### src/rtl/tone_sequencer_if.sv
// tone_sequencer_if
//   Bundles the game-FSM strobes, the mute switch and the tone-generator
//   outputs of the tone sequencer.
//   master : game side, drives win/lose/mute and observes the outputs
//   slave  : sequencer side, samples win/lose/mute and drives the outputs
interface tone_sequencer_if;
    logic       win;
    logic       lose;
    logic       mute;
    logic [9:0] sound_freq_out;
    logic       enable_sound;
    logic       busy;
    logic       done;

    modport master (
        output win, lose, mute,
        input  sound_freq_out, enable_sound, busy, done
    );

    modport slave (
        input  win, lose, mute,
        output sound_freq_out, enable_sound, busy, done
    );
endinterface

### src/rtl/tone_sequencer.sv
// tone_sequencer
//   Plays a short win or lose jingle on the board tone generator when the
//   game FSM strobes win or lose. Lose has priority and may pre-empt a
//   running win jingle. All outputs are registered.
//   clk    : system clock
//   resetN : asynchronous active-low reset
//   tone   : slave side of tone_sequencer_if
//            win/lose (1-cycle strobes), mute (level),
//            sound_freq_out[9:0], enable_sound, busy, done
//
// state    | meaning
// ---------+------------------------------------------------------
// S_IDLE   | silent, waiting for a win/lose strobe
// S_NOTE   | current note sounding for NOTE_TICKS cycles
// S_GAP    | silence after a note for GAP_TICKS cycles
// S_FINISH | one-cycle done pulse, then back to S_IDLE
module tone_sequencer #(
    parameter int NOTE_TICKS = 5,
    parameter int GAP_TICKS  = 2,
    parameter int WIN_LEN    = 4,
    parameter int LOSE_LEN   = 3
) (
    input  logic             clk,
    input  logic             resetN,
    tone_sequencer_if.slave  tone
);

    localparam int MAX_TICKS = (NOTE_TICKS > GAP_TICKS)
                             ? ((NOTE_TICKS > 2) ? NOTE_TICKS : 2)
                             : ((GAP_TICKS  > 2) ? GAP_TICKS  : 2);
    localparam int CW = $clog2(MAX_TICKS);

    localparam logic [CW-1:0] NOTE_LOAD = CW'(NOTE_TICKS - 1);
    localparam logic [CW-1:0] GAP_LOAD  = (GAP_TICKS > 0) ? CW'(GAP_TICKS - 1) : '0;
    localparam logic [1:0]    WIN_LAST  = 2'(WIN_LEN - 1);
    localparam logic [1:0]    LOSE_LAST = 2'(LOSE_LEN - 1);

    localparam logic SEL_WIN  = 1'b0;
    localparam logic SEL_LOSE = 1'b1;

    typedef enum logic [1:0] {S_IDLE, S_NOTE, S_GAP, S_FINISH} state_t;

    state_t        state_q, state_d;
    logic          sel_q, sel_d;
    logic [1:0]    idx_q, idx_d;
    logic [CW-1:0] cnt_q, cnt_d;
    logic [9:0]    freq_q, freq_d;
    logic          en_q, en_d;
    logic          busy_q, busy_d;
    logic          done_q, done_d;

    logic          start;
    logic          start_sel;
    logic [1:0]    last_idx;

    function automatic logic [9:0] rom_note(input logic sel, input logic [1:0] idx);
        logic [9:0] f;
        f = '0;
        case ({sel, idx})
            3'b000: f = 10'd5;
            3'b001: f = 10'd7;
            3'b010: f = 10'd9;
            3'b011: f = 10'd12;
            3'b100: f = 10'd9;
            3'b101: f = 10'd7;
            3'b110: f = 10'd5;
            3'b111: f = 10'd2;
        endcase
        return f;
    endfunction

    always_comb begin
        state_d   = state_q;
        sel_d     = sel_q;
        idx_d     = idx_q;
        cnt_d     = cnt_q;
        start     = 1'b0;
        start_sel = SEL_WIN;
        last_idx  = (sel_q == SEL_LOSE) ? LOSE_LAST : WIN_LAST;

        case (state_q)
            S_IDLE: begin
                if (tone.lose) begin
                    start     = 1'b1;
                    start_sel = SEL_LOSE;
                end else if (tone.win) begin
                    start     = 1'b1;
                    start_sel = SEL_WIN;
                end
            end
            S_NOTE, S_GAP: begin
                // only lose can interrupt, and only a win jingle
                if (tone.lose && (sel_q == SEL_WIN)) begin
                    start     = 1'b1;
                    start_sel = SEL_LOSE;
                end else if (cnt_q != '0) begin
                    cnt_d = cnt_q - 1'b1;
                end else if ((state_q == S_NOTE) && (GAP_TICKS > 0)) begin
                    state_d = S_GAP;
                    cnt_d   = GAP_LOAD;
                end else if (idx_q == last_idx) begin
                    state_d = S_FINISH;
                end else begin
                    state_d = S_NOTE;
                    idx_d   = idx_q + 2'd1;
                    cnt_d   = NOTE_LOAD;
                end
            end
            S_FINISH: state_d = S_IDLE;
            default:  state_d = S_IDLE;
        endcase

        if (start) begin
            state_d = S_NOTE;
            sel_d   = start_sel;
            idx_d   = 2'd0;
            cnt_d   = NOTE_LOAD;
        end

        // outputs follow the next state so they are valid the cycle after the edge
        freq_d = (state_d == S_NOTE) ? rom_note(sel_d, idx_d) : 10'd0;
        en_d   = (state_d == S_NOTE) && !tone.mute;
        busy_d = (state_d == S_NOTE) || (state_d == S_GAP);
        done_d = (state_d == S_FINISH);
    end

    always_ff @(posedge clk or negedge resetN) begin
        if (!resetN) begin
            state_q <= S_IDLE;
            sel_q   <= SEL_WIN;
            idx_q   <= 2'd0;
            cnt_q   <= '0;
            freq_q  <= 10'd0;
            en_q    <= 1'b0;
            busy_q  <= 1'b0;
            done_q  <= 1'b0;
        end else begin
            state_q <= state_d;
            sel_q   <= sel_d;
            idx_q   <= idx_d;
            cnt_q   <= cnt_d;
            freq_q  <= freq_d;
            en_q    <= en_d;
            busy_q  <= busy_d;
            done_q  <= done_d;
        end
    end

    assign tone.sound_freq_out = freq_q;
    assign tone.enable_sound   = en_q;
    assign tone.busy           = busy_q;
    assign tone.done           = done_q;

endmodule

### src/flat_wrapper.sv
// flat-port wrapper written by rule: the top's interface ports become plain ports
module tone_sequencer_flat 
#(
    parameter int NOTE_TICKS = 5,
    parameter int GAP_TICKS  = 2,
    parameter int WIN_LEN    = 4,
    parameter int LOSE_LEN   = 3
)
  (clk, resetN, tone_win, tone_lose, tone_mute, tone_sound_freq_out, tone_enable_sound, tone_busy, tone_done);
  tone_sequencer_if tone_i ();
  input  logic clk;
  input  logic resetN;
  input wire logic [$bits(tone_i.win)-1:0] tone_win;
  input wire logic [$bits(tone_i.lose)-1:0] tone_lose;
  input wire logic [$bits(tone_i.mute)-1:0] tone_mute;
  output wire logic [$bits(tone_i.sound_freq_out)-1:0] tone_sound_freq_out;
  output wire logic [$bits(tone_i.enable_sound)-1:0] tone_enable_sound;
  output wire logic [$bits(tone_i.busy)-1:0] tone_busy;
  output wire logic [$bits(tone_i.done)-1:0] tone_done;
  assign tone_i.win = tone_win;
  assign tone_i.lose = tone_lose;
  assign tone_i.mute = tone_mute;
  assign tone_sound_freq_out = tone_i.sound_freq_out;
  assign tone_enable_sound = tone_i.enable_sound;
  assign tone_busy = tone_i.busy;
  assign tone_done = tone_i.done;
  tone_sequencer #(.NOTE_TICKS(NOTE_TICKS), .GAP_TICKS(GAP_TICKS), .WIN_LEN(WIN_LEN), .LOSE_LEN(LOSE_LEN)) u_core (.clk(clk), .resetN(resetN), .tone(tone_i));
endmodule
### config.mk
export PLATFORM = asap7
export DESIGN_NAME = tone_sequencer_flat
export DESIGN_NICKNAME = d
export VERILOG_FILES = /design/src/rtl/tone_sequencer_if.sv /design/src/rtl/tone_sequencer.sv /design/src/flat_wrapper.sv
export SDC_FILE = /design/constraint.sdc
export NUM_CORES = 1
export LEC_CHECK = 0
export ABC_AREA = 1
export BUFFER_PORTS_ARGS = -buffer_cell BUFx4_ASAP7_75t_R
export CORE_AREA = 1 1 7.2 7.4
export CORNER = TC
export DETAILED_ROUTE_END_ITERATION = 10
export DIE_AREA = 0 0 8.2 8.4
export GPL_TIMING_DRIVEN = 0
export PLACE_DENSITY = 0.67
export RECOVER_POWER = 50
export SLEW_MARGIN = 40
export SYNTH_ARGS = -nofsm -noshare
export SYNTH_HDL_FRONTEND = slang
export SYNTH_SLANG_ARGS = --single-unit
### constraint.sdc
# times in ps, capacitances in fF
create_clock -name clk -period 240 [get_ports clk]
set_input_delay 12 -clock clk [delete_from_list [all_inputs] [get_ports clk]]
set_output_delay 12 -clock clk [all_outputs]
set_load 1 [all_outputs]
; Word level (Yosys, flattened, before mapping)
; Memories as Yosys holds them, arrays and structs flattened.
; Index checks and enable logic that the tools add are counted.
[totals]
ramBits = 0
inputBits = 5
wordCells = 57
latchBits = 0
output_inout_bits = 13
ff_bits = 21
mem_bits_ro = 32
n_memories = 1
[classes]
n_lt_le_gt_ge = 0
multipliers = 0
div_mod_pow = 0
eq_ne = 9
shifts = 0
n_mux = 27
reduce_logical = 9
add_sub_neg = 2
n_bitwise = 1
[memory_table]
columns = memory, words, word_bits, rd, rd_clocked_by_memory_dff, wr, line
row1 = (no name shown), 8, 4, 1, 0, 0, tone_sequencer.sv:59  ; case ({sel, idx})
[op_table]
columns = op, count
row1 = $mux 2, 11
row2 = $mux 3, 6
row3 = $mux 10, 1
row4 = $eq 2x2->1 const B, 4
row5 = $mux 1, 6
row6 = $eq 2x1->1 const B, 2
row7 = $ne 4x1->1 const B, 1
row8 = $pmux 1 s2, 2
row9 = $pmux 2 s2, 1
row10 = $reduce_and 3->1, 1
row11 = $reduce_bool 3->1, 1
row12 = $sub 3x1->3 const B, 1
row13 = $add 2x1->2 const B, 1
row14 = $eq 2x2->1, 1
row15 = $logic_and 1x1->1, 2
row16 = $logic_not 2->1, 1
row17 = $ne 2x1->1 const B, 1
row18 = $reduce_bool 2->1, 1
row19 = $reduce_or 2->1, 1
row20 = $logic_not 1->1, 1
row21 = $logic_or 1x1->1, 1
row22 = $not 1->1, 1

; Longest topological paths before layout
; Gate-level depths: netlist of the first run.
[depth]
ltp_word = 10
depth_mapped = 9
ltp_nobuf = 9

; Least setup slack after synthesis of the first run
; No wires, ideal clock.
[synth_path]
path_kind = flip-flop to flip-flop
start = register u_core.state_q[1]
end = register u_core.cnt_q[2]
t_arrival_ps = 256.7
setup_slack_ps = -38.2
required_time_ps = 218.5
synth_period_minus_slack_ps = 278.2
stages_incl_launch_ff = 8
setup_time_ps = 21.5
path_buffers = 0
path_cell_list = DFFASRHQNx1 NAND2x2 OAI21x1 AOI21x1 OAI21x1 NOR2x1 OAI21x1 NAND2x2
[synth_between]
elab_chain_len = 6
word_cells_on_any_way = 14
cone_classes = 4 x eq/ne / 6 x mux / 4 x reduce/logical
[synth_lines]
columns = item, line
row1 = "start, declared", tone_sequencer.sv:43  ; state_t state_q, state_d;
row2 = "start signal, assigned", tone_sequencer.sv:138  ; state_q <= state_d;
row3 = branches (longest 6 deep; another with $ne 4x1->1), --
row4 = "end signal, assigned", tone_sequencer.sv:141  ; cnt_q <= cnt_d;
row5 = "end, declared", tone_sequencer.sv:46  ; logic [CW-1:0] cnt_q, cnt_d;
; Several ways; the timed one is not identified. The select of a mux whose other input is x is not followed.
; A chain may end at the register's enable or synchronous reset.

; Worst setup path after layout of the first run
[layout_path]
start = register u_core.state_q[1]
end = register u_core.cnt_q[1]
; Same word-level chain as after synthesis.

==> impl_metrics.py, run 1 <==
metrics = {
    "detailed_routing": {
        "avgRoutedWirePerCell_um": 1.041,
        "dr.first_iter.drc_count": 15,
        "drc_errors": 0,
        "wl_m4_um": 9,
        "dr.pass1.iters": 2,
        "antenna_left": 0,
        "wirelength_um": 228,
        "m2Wirelength_um": 84,
        "wl_m3_um": 126,
        "vias": 1057,
        "vias_per_cell": 4.826,
    },
    "place": {
        "place_ws_ps": -58.37,
        "globalplace.congestion": 0.4587,
        "dpl.hpwl_um": 191.9,
        "io_buffer_count": 11,
    },
    "yosys": {
        "synthCells": 123,
        "synth.top_cell.area_share_pct": 36.55,
        "synth.avg_cell_area_um2": 0.1265,
        "synth_area_um2": 15.56,
        "async_flop_share_pct": 100.0,
        "yosys-top-cells-count": "22 x INVx1, 15 x DFFASRHQNx1, 14 x OAI21x1",
        "synth.most_common_cell": "INVx1",
        "yosysUniqueCellTypes": 21,
        "synth.yosys.seq_area_share_pct": 36.55,
        "synth-seq-cells": 15,
        "ys.flop_type": "DFFASRHQNx1",
        "yosysWarnings": 1,
        "synth_top_cell_by_area": "DFFASRHQNx1",
        "synthTopCellsByArea": "DFFASRHQNx1 37%, OAI21x1 10%, AOI21x1 7.5%, NOR2x1 6.7%, INVx1 6.2%",
    },
    "sta": {
        "period_minus_slack_ps": 271.4,
        "max_freq_mhz": 3684,
        "slew_headroom_pct": 79.22,
        "finalCritPeriodShare_pct": 113.1,
        "rsz0062_at_grt": "true",
        "drv_slew": 0,
        "fin_skew_ps": 4.351,
        "max_slew.worst_pin.slew_ps": 66.50,
        "hold_violations": 0,
        "layout_setup_ws_ps": -31.44,
        "finalSetupViolCount": 11,
    },
    "global_routing": {
        "grt.overflow.total": 0,
        "grt_max_degree": 16,
        "grt_pass1_wl_um": 412,
        "track_usage_pct": 4.550,
        "grt_pass1_vias": 1019,
    },
    "worst_setup_path": {
        "r2r-start": "u_core.state_q[1]$_DFF_PN0_",
        "crit_path_max_fanout": 7,
        "reg2reg_setup_slack_ps": -31,
        "path_class": "reg2reg",
        "crit_arrival_ps": 296,
        "crit_required_ps": 265,
        "worst-r2r-cell-count": 9,
        "r2r_end": "u_core.cnt_q[1]$_DFFE_PN0P_",
        "critPathLaunchType": "register",
        "end_kind": "register",
    },
    "floorplan": {
        "io_pins": 18,
        "die_area_um2": 68.88,
        "rows": 23,
        "initial_core_util_pct": 40.69,
        "die_y_um": 8.400,
        "core_um2": 38.23,
        "fp.dieW_um": 8.200,
    },
    "clocking": {
        "cts_made_buffers": 3,
        "tritoncts": "built",
        "cts_sinks": 15,
        "cts_root_buffer": "BUFx2",
        "htree_num_levels": 1,
        "clock_path_buffers": 2,
        "clock_latency_ps": 43,
        "cts.clk_slew.worst_paths_ps": 28,
    },
    "pwr": {
        "total_power_uw": 652.8,
        "p_leak_nw": 15.32,
        "pwr_density_cell_mw_per_mm2": 31180,
        "vdd_drop_max_uv": 8344,
    },
    "hold_path": {
        "hp-class": "in2async",
    },
    "finish": {
        "diodes": 0,
        "drive_gt1_share_pct": 37.57,
        "area_growth_pct": 34.58,
        "nNetsFinal": 179,
        "fin_util_pct": 54.77,
    },
    "status": {
        "status": "finished with violations",
        "failed_checks": "negative setup slack",
    },
    "job": {
        "maxCapViolCount": 0,
    },
}
[layout make-up]
cell class,count,area (µm²)
clock buffers,4,0.2916
plain buffers,7,0.5103
inverters,26,1.254
flip-flops and latches,15,5.686
fillers,209,17.29
repair buffers,27,2.581
tie cells,21,0.9185
multi-input cells,73,8.354
well taps,46,1.341
[worst max-delay path by stage]
stage                                 from                           to  slack (ps)  cells after the start
2_1_floorplan  u_core.state_q[0]$_DFF_PN0_  u_core.cnt_q[0]$_DFFE_PN0P_         -38                      7
3_3_place_gp   u_core.state_q[0]$_DFF_PN0_  u_core.cnt_q[0]$_DFFE_PN0P_         -55                      7
3_5_place_dp   u_core.state_q[0]$_DFF_PN0_  u_core.cnt_q[2]$_DFFE_PN0P_         -58                      7
4_1_cts        u_core.state_q[1]$_DFF_PN0_  u_core.cnt_q[0]$_DFFE_PN0P_         -35                      9
5_1_grt        u_core.state_q[0]$_DFF_PN0_  u_core.cnt_q[2]$_DFFE_PN0P_         -41                      8
6_report       u_core.state_q[1]$_DFF_PN0_  u_core.cnt_q[1]$_DFFE_PN0P_         -31                      9
[through the flow]
stage          hold slack (ps)  setup TNS (ps)  area [µm²]  instances
2_1_floorplan           -9.163          -285.0       16.45        142
3_3_place_gp             19.01          -464.9       18.91        199
3_5_place_dp             19.18          -491.8       18.91        199
4_1_cts                  6.115          -303.0       20.50        217
5_1_grt                  6.732          -356.4       20.94        219
6_report                 5.766          -256.6       20.94        219
[routing by layer]
metal,share of wire [%],vias to the layer above,track usage (%)
M1,-,447,-
M2,37,576,9.096
M3,55,22,10.36
M4,3.9,12,1.140
M5,3.5,0,1.421
M6,0,0,0
M7,0,-,0
[placed cells by master, fill, tap and decap left out]
cell type    count
INVx1           20
BUFx2           15
DFFASRHQNx1     15
TIEHIx1         15
OAI21x1         14
NOR2x1          11
BUFx4           11
AOI21x1         10
BUFx3           10
NAND2x1          8
NAND2x2          7
TIELOx1          6
NOR2x2           5
INVx2            4
NAND3x1          4
AND2x4           3
AND3x1           3
AND2x2           3
INVx3            2
OA21x2           2
BUFx6f           2
AO21x1           1
NOR3x1           1
OR2x2            1
[registers in the layout (all words and copies together) (netlist names)]
register	flops
u_core.tone.done	1
u_core.state_q	2
u_core.cnt_q	3
u_core.tone.sound_freq_out	4
u_core.tone.enable_sound	1
u_core.tone.busy	1
u_core.sel_q	1
u_core.idx_q	2
[report_power, final]
part	switching, mW	internal [mW]	leakage, nW	total (mW)
Clock	0.0230	0.0170	0.273	0.0399
Combinational	0.276	0.202	12.6	0.478
Sequential	0.0194	0.115	2.49	0.135
[logic make-up (layout without fill, tap and decap cells)]
kind of cell / after synthesis / count (layout) / synth area share (%)
other cells: 2 / 21 / 0.5623
compound gates: 27 / 27 / 19.87
simple gates: 46 / 46 / 31.96
flops: 15 / 15 / 36.55
buf+inv: 33 / 64 / 11.06
[worst max-delay path, stage by stage, from the launching register on]
cell and delay, ps:
DFFASRHQNx1 63, BUFx6f 24, BUFx3 20, NAND2x2 15, INVx2 12, NOR2x1 13, OAI21x1 36, AND2x4 39
OAI21x1 17, NAND2x2 12
[timing repair]
item,in CTS,in global routing
gates resized for setup,3,5
hold endpoints to repair,16,0
setup endpoints to repair,13,13
hold buffers,4,0
setup buffers,10,2
pin swaps,11,4
(Power assumes the default switching activity.)
==> inputs of run 2 (changes only) <==
- CORE_AREA: 1 1 7.2 7.4 -> 1 1 6.7 6.9
- DIE_AREA: 0 0 8.2 8.4 -> 0 0 7.7 7.9
- PLACE_DENSITY: 0.67 -> 0.76
==> run 2 against run 1 <==
  * The flow still finishes with violations (negative setup slack)
  * Largest power group unchanged
  * Total power shrank 1.6%
  * Non-clock buffer count decreased by 4
  * Sequential share of layout area increased by 0.58 points
  * Critical endpoint is now u_core.cnt_q[2]$_DFFE_PN0P_
  * Cell area decreased by 2.1%
  * Clock power is essentially flat
  * Combinational power down 2%
==> impl_metrics.py, run 2 (synthesis gave the netlist of run 1 again) <==
metrics = {
    "clocking": {
        "cts_sinks": 15,
        "cts_made_buffers": 3,
        "cts.clk_slew.worst_paths_ps": 27,
        "tritoncts": "built",
        "clock_path_buffers": 2,
        "htree_num_levels": 1,
        "clock_latency_ps": 43,
        "cts_root_buffer": "BUFx2",
    },
    "sta": {
        "fin_skew_ps": 3.257,
        "slew_headroom_pct": 80.23,
        "period_minus_slack_ps": 271.5,
        "hold_violations": 0,
        "max_freq_mhz": 3683,
        "drv_slew": 0,
        "rsz0062_at_grt": "true",
        "finalCritPeriodShare_pct": 113.1,
        "layout_setup_ws_ps": -31.51,
        "finalSetupViolCount": 9,
        "max_slew.worst_pin.slew_ps": 63.26,
    },
    "floorplan": {
        "initial_core_util_pct": 48.39,
        "io_pins": 18,
        "die_y_um": 7.900,
        "rows": 21,
        "fp.dieW_um": 7.700,
        "die_area_um2": 60.83,
        "core_um2": 32.15,
    },
    "pwr": {
        "comb_power_share_pct": 72.6,
        "pwr_density_cell_mw_per_mm2": 31340,
        "vdd_drop_max_uv": 15210,
        "switching_share_pct": 48.92,
        "p_int_uw": 328.2,
        "p_seq_share_pct": 21.2,
        "p_leak_nw": 14.84,
        "p_clk_share_pct": 6.2,
        "power.switching_uw": 314.3,
        "total_power_uw": 642.5,
    },
    "finish": {
        "final_cell_mix": "18 x INVx1, 15 x BUFx2, 15 x DFFASRHQNx1, 15 x TIEHIx1, 14 x OAI21x1",
        "fin_area_um2": 20.50,
        "largest_reg_flops": 4,
        "fill_cells": 171,
        "layout_commonest_cell": "INVx1",
        "drive_gt1_share_pct": 36.69,
        "diodes": 0,
        "area_growth_pct": 31.77,
        "ff_latch_area_um2": 5.686,
        "multi_input_area_um2": 8.238,
        "instances_no_fill": 211,
        "nNetsFinal": 175,
    },
    "detailed_routing": {
        "vias": 1036,
        "wl_m4_um": 21,
        "antenna_left": 0,
        "vias_per_cell": 4.910,
        "m2Wirelength_um": 72,
        "top_layer": "M5",
        "wirelength_um": 232,
        "drc_errors": 0,
        "avgRoutedWirePerCell_um": 1.100,
        "wl_m3_um": 128,
        "dr.pass1.iters": 3,
        "dr.first_iter.drc_count": 18,
    },
    "status": {
        "status": "finished with violations",
        "failed_checks": "negative setup slack",
    },
    "worst_setup_path": {
        "path_class": "reg2reg",
        "crit_required_ps": 266,
        "critPathLaunchType": "register",
        "crit_path_max_fanout": 7,
        "end_kind": "register",
        "crit_arrival_ps": 298,
    },
    "hold_path": {
        "hp-class": "in2async",
    },
    "global_routing": {
        "grt_pass1_wl_um": 420,
        "grt.overflow.total": 0,
        "grt_max_degree": 16,
        "track_usage_pct": 5.361,
        "grt_pass1_vias": 1042,
    },
    "job": {
        "maxCapViolCount": 0,
    },
    "place": {
        "place_inst": 195,
        "io_buffer_count": 11,
        "globalplace.congestion": 0.4618,
        "placed_cell_area_um2": 18.79,
        "dpl.hpwl_um": 191.2,
    },
}
==> run 2: cell types whose count changed in the layout (fill, tap and decap cells not counted), moves of 2 or more <==
cell | previous run | this run
BUFx6f | 2 | 4
BUFx3 | 10 | 4
INVx1 | 20 | 18
INVx3 | 2 | 0
INVx2 | 4 | 7
==> run 2: final cells by class <==
class                      instances  share of cell area [%]
inverter                          26                   6.259
buffer                             7                   2.489
clock buffer                       4                   1.422
multi-input combinational         73                   40.18
tie                               21                   4.481
sequential                        15                   27.74
tap                               42                   5.974
timing repair buffer              23                   11.45
==> run 2: worst max-delay path, cell delays in order (launching register included) <==
cell         delay (ps)
DFFASRHQNx1          78
NAND2x1              29
NOR2x1               20
NAND2x1              19
NOR2x1               17
OAI21x1              31
AND2x4               32
OAI21x1              16
NAND2x2              12
==> run 2: repair_timing <==
action / CTS / global route
hold buffers: 4 / 0
setup endpoints to repair: 12 / 13
cloned: 0 / 0
endpoints found under the hold margin: 16 / 0
setup buffers: 8 / 0
pin swaps: 11 / 0
gates resized for setup: 6 / 2
==> run 2: power groups by stage <==
| stage | logic [mW] | registers [mW] | clock network, mW |
|---|---|---|---|
| after CTS | 0.469 | 0.136 | 0.0408 |
| after floorplan | 0.348 | 0.146 | 0 |
| after detailed placement | 0.401 | 0.149 | 0 |
| after global placement | 0.396 | 0.149 | 0 |
| after global routing | 0.491 | 0.138 | 0.0435 |
| final | 0.467 | 0.136 | 0.0399 |
==> run 2: worst paths after layout <==
check	start	endpoint	slack [ps]	cells past startpoint
max	u_core.cnt_q[0]$_DFFE_PN0P_	u_core.cnt_q[2]$_DFFE_PN0P_	-32	8
min reg2reg	u_core.cnt_q[2]$_DFFE_PN0P_	u_core.cnt_q[2]$_DFFE_PN0P_	83	3
max reg2reg	u_core.cnt_q[0]$_DFFE_PN0P_	u_core.cnt_q[2]$_DFFE_PN0P_	-32	8
min	resetN	u_core.tone.sound_freq_out[0]$_DFF_PN0_	6	3
min in group clk	tone_mute	u_core.tone.enable_sound$_DFF_PN0_	13	4
max in group asynchronous	resetN	u_core.cnt_q[0]$_DFFE_PN0P_	213	3
==> run 2: through the flow <==
stage               worst slack [ps]  utilization [%]  TNS [ps]  hold WS [ps]
floorplan                     -37.67                -    -285.0        -9.163
global placement              -54.89            58.46    -458.8         18.94
detailed placement            -57.74            58.46    -493.4         19.16
CTS                           -31.11            63.67    -246.8         6.785
global route                  -40.61            63.76    -351.4         6.092
finish                        -31.51            63.76    -251.1         6.469
==> run 2: routing by layer <==
metal	track usage (%)	vias up
M7	0	-
M6	0	0
M5	1.877	0
M4	1.709	14
M3	12.79	43
M2	9.438	540
M1	-	439
==> inputs of run 3 (changes only) <==
- CORE_AREA: 1 1 6.7 6.9 -> 1 1 7.4 7.6
- DIE_AREA: 0 0 7.7 7.9 -> 0 0 8.4 8.6
- PLACE_DENSITY: 0.76 -> 0.63
- SKIP_LAST_GASP: not set -> 1
==> run 3 against run 2 <==
  * The run still ends with negative setup slack unresolved
  * Critical endpoint is now u_core.cnt_q[1]$_DFFE_PN0P_
  * Register-to-register slack about the same
  * Total power up 5.4%
  * Largest power group unchanged
  * Highest routed layer unchanged
  * Wire length up 3.0%
  * Combinational power up 7.9%
  * Flip-flop and latch count unchanged
  * Setup slack worse by 0.69 ps
  * Non-clock buffer count up 7
  * Via count up 3.2%
==> impl_metrics.py, run 3 (synthesis gave the netlist of run 1 again) <==
metrics = {
    "sta": {
        "slew_headroom_pct": 80.17,
        "period_minus_slack_ps": 272.2,
        "rsz0062_at_grt": "true",
        "hold_violations": 0,
        "max_slew.worst_pin.slew_ps": 63.44,
        "finalCritPeriodShare_pct": 113.4,
        "max_freq_mhz": 3674,
        "finalSetupViolCount": 10,
        "drv_slew": 0,
        "whs_ps": 5.937,
        "layout_setup_ws_ps": -32.20,
        "fin_skew_ps": 2.864,
    },
    "clocking": {
        "clock_latency_ps": 43,
        "cts_made_buffers": 3,
        "cts_root_buffer": "BUFx2",
        "clock_path_buffers": 2,
        "tritoncts": "built",
        "cts.clk_slew.worst_paths_ps": 27,
        "cts_sinks": 15,
        "htree_num_levels": 1,
    },
    "finish": {
        "fin_util_pct": 51.41,
        "largest_reg_flops": 4,
        "diodes": 0,
        "drive_gt1_share_pct": 38.07,
        "layout_commonest_cell": "INVx1",
        "final_cell_mix": "20 x INVx1, 15 x BUFx2, 15 x DFFASRHQNx1, 15 x TIEHIx1, 14 x OAI21x1",
        "fill_cells": 225,
        "area_growth_pct": 36.46,
        "nNetsFinal": 182,
    },
    "place": {
        "globalplace.congestion": 0.4755,
        "place_ws_ps": -61.46,
        "io_buffer_count": 11,
        "dpl.hpwl_um": 192.7,
    },
    "worst_setup_path": {
        "worst-r2r-cell-count": 9,
        "crit_required_ps": 266,
        "critPathLaunchType": "register",
        "crit_path_max_fanout": 7,
        "crit_arrival_ps": 298,
        "end_kind": "register",
        "r2r-start": "u_core.state_q[1]$_DFF_PN0_",
        "startpoint": "u_core.state_q[1]$_DFF_PN0_",
        "path_class": "reg2reg",
    },
    "detailed_routing": {
        "antenna_left": 0,
        "wl_m3_um": 133,
        "m2Wirelength_um": 77,
        "wl_m4_um": 13,
        "vias_per_cell": 4.772,
        "wirelength_um": 239,
        "vias": 1069,
        "avgRoutedWirePerCell_um": 1.067,
        "dr.pass1.iters": 2,
        "drc_errors": 0,
        "dr.first_iter.drc_count": 10,
    },
    "pwr": {
        "total_power_uw": 677.2,
        "vdd_drop_max_uv": 5538,
        "pwr_density_cell_mw_per_mm2": 31900,
        "p_leak_nw": 15.42,
    },
    "floorplan": {
        "initial_core_util_pct": 37.68,
        "die_y_um": 8.600,
        "io_pins": 18,
        "rows": 24,
        "fp.dieW_um": 8.400,
        "die_area_um2": 72.24,
        "core_um2": 41.29,
    },
    "global_routing": {
        "grt.overflow.total": 0,
        "grt_pass1_wl_um": 430,
        "grt_max_degree": 16,
        "track_usage_pct": 4.704,
        "grt_pass1_vias": 1050,
    },
    "status": {
        "failed_checks": "negative setup slack",
        "status": "finished with violations",
    },
    "hold_path": {
        "hp-class": "in2async",
    },
    "job": {
        "maxCapViolCount": 0,
    },
}
run 3: cell count changes in the layout (fill, tap and decap cells not counted), sizes merged:
cell / before / now
BUF: 34 / 41
run 3: power breakdown:
part | internal (mW) | leakage, nW | switching [mW]
clock | 0.0170 | 0.273 | 0.0232
combinational | 0.221 | 12.7 | 0.283
sequential | 0.115 | 2.49 | 0.0174
run 3: final cells by class:
type                    instances  area (µm²)  share of cell area (%)
multi-input cells              73       8.238                   38.80
tie cells                      21      0.9185                   4.327
inverters                      26       1.283                   6.044
well taps                      48       1.400                   6.593
repair buffers                 30       2.901                   13.67
plain buffers                   7      0.5103                   2.404
flip-flops and latches         15       5.686                   26.79
clock buffers                   4      0.2916                   1.374
run 3: path summary, 6_finish.rpt:
check                                                               end  slack, ps
min in group clk                     u_core.tone.enable_sound$_DFF_PN0_         12
worst max-delay path                        u_core.cnt_q[1]$_DFFE_PN0P_        -32
worst min register to register              u_core.cnt_q[2]$_DFFE_PN0P_         82
worst max register to register              u_core.cnt_q[1]$_DFFE_PN0P_        -32
worst min-delay path            u_core.tone.sound_freq_out[2]$_DFF_PN0_          6
max in group asynchronous                   u_core.state_q[1]$_DFF_PN0_        213
run 3: repair_timing:
action | CTS | global route
endpoints found under the setup margin | 13 | 12
hold buffers | 4 | 0
endpoints found under the hold margin | 16 | 0
resized for setup | 3 | 4
pin swaps | 11 | 12
setup buffers | 13 | 2
run 3: through the flow:
step	instance area, µm²	std cells	setup TNS [ps]
final	21.23	224	-251.6
after global routing	21.23	224	-386.2
after CTS	20.91	222	-264.0
after detailed placement	18.97	201	-530.7
after global placement	18.97	201	-476.8
after floorplan	16.45	142	-285.0
run 3: worst max-delay path, stage by stage, from the launching register on:
cell	delay, ps
DFFASRHQNx1	64
BUFx6f	25
INVx1	11
NAND2x1	22
AND3x1	27
OAI21x1	23
BUFx6f	24
AND2x4	27
OAI21x1	15
NAND2x2	14
run 3: per-layer routing:
metal / part of all wire [%] / vias up / global-route usage (%)
M1: - / 453 / -
M6: 0 / 0 / 0
M7: 0 / - / 0
M4: 5.4 / 16 / 1.598
M5: 5.4 / 0 / 2.278
M2: 32 / 562 / 8.503
M3: 56 / 38 / 10.33
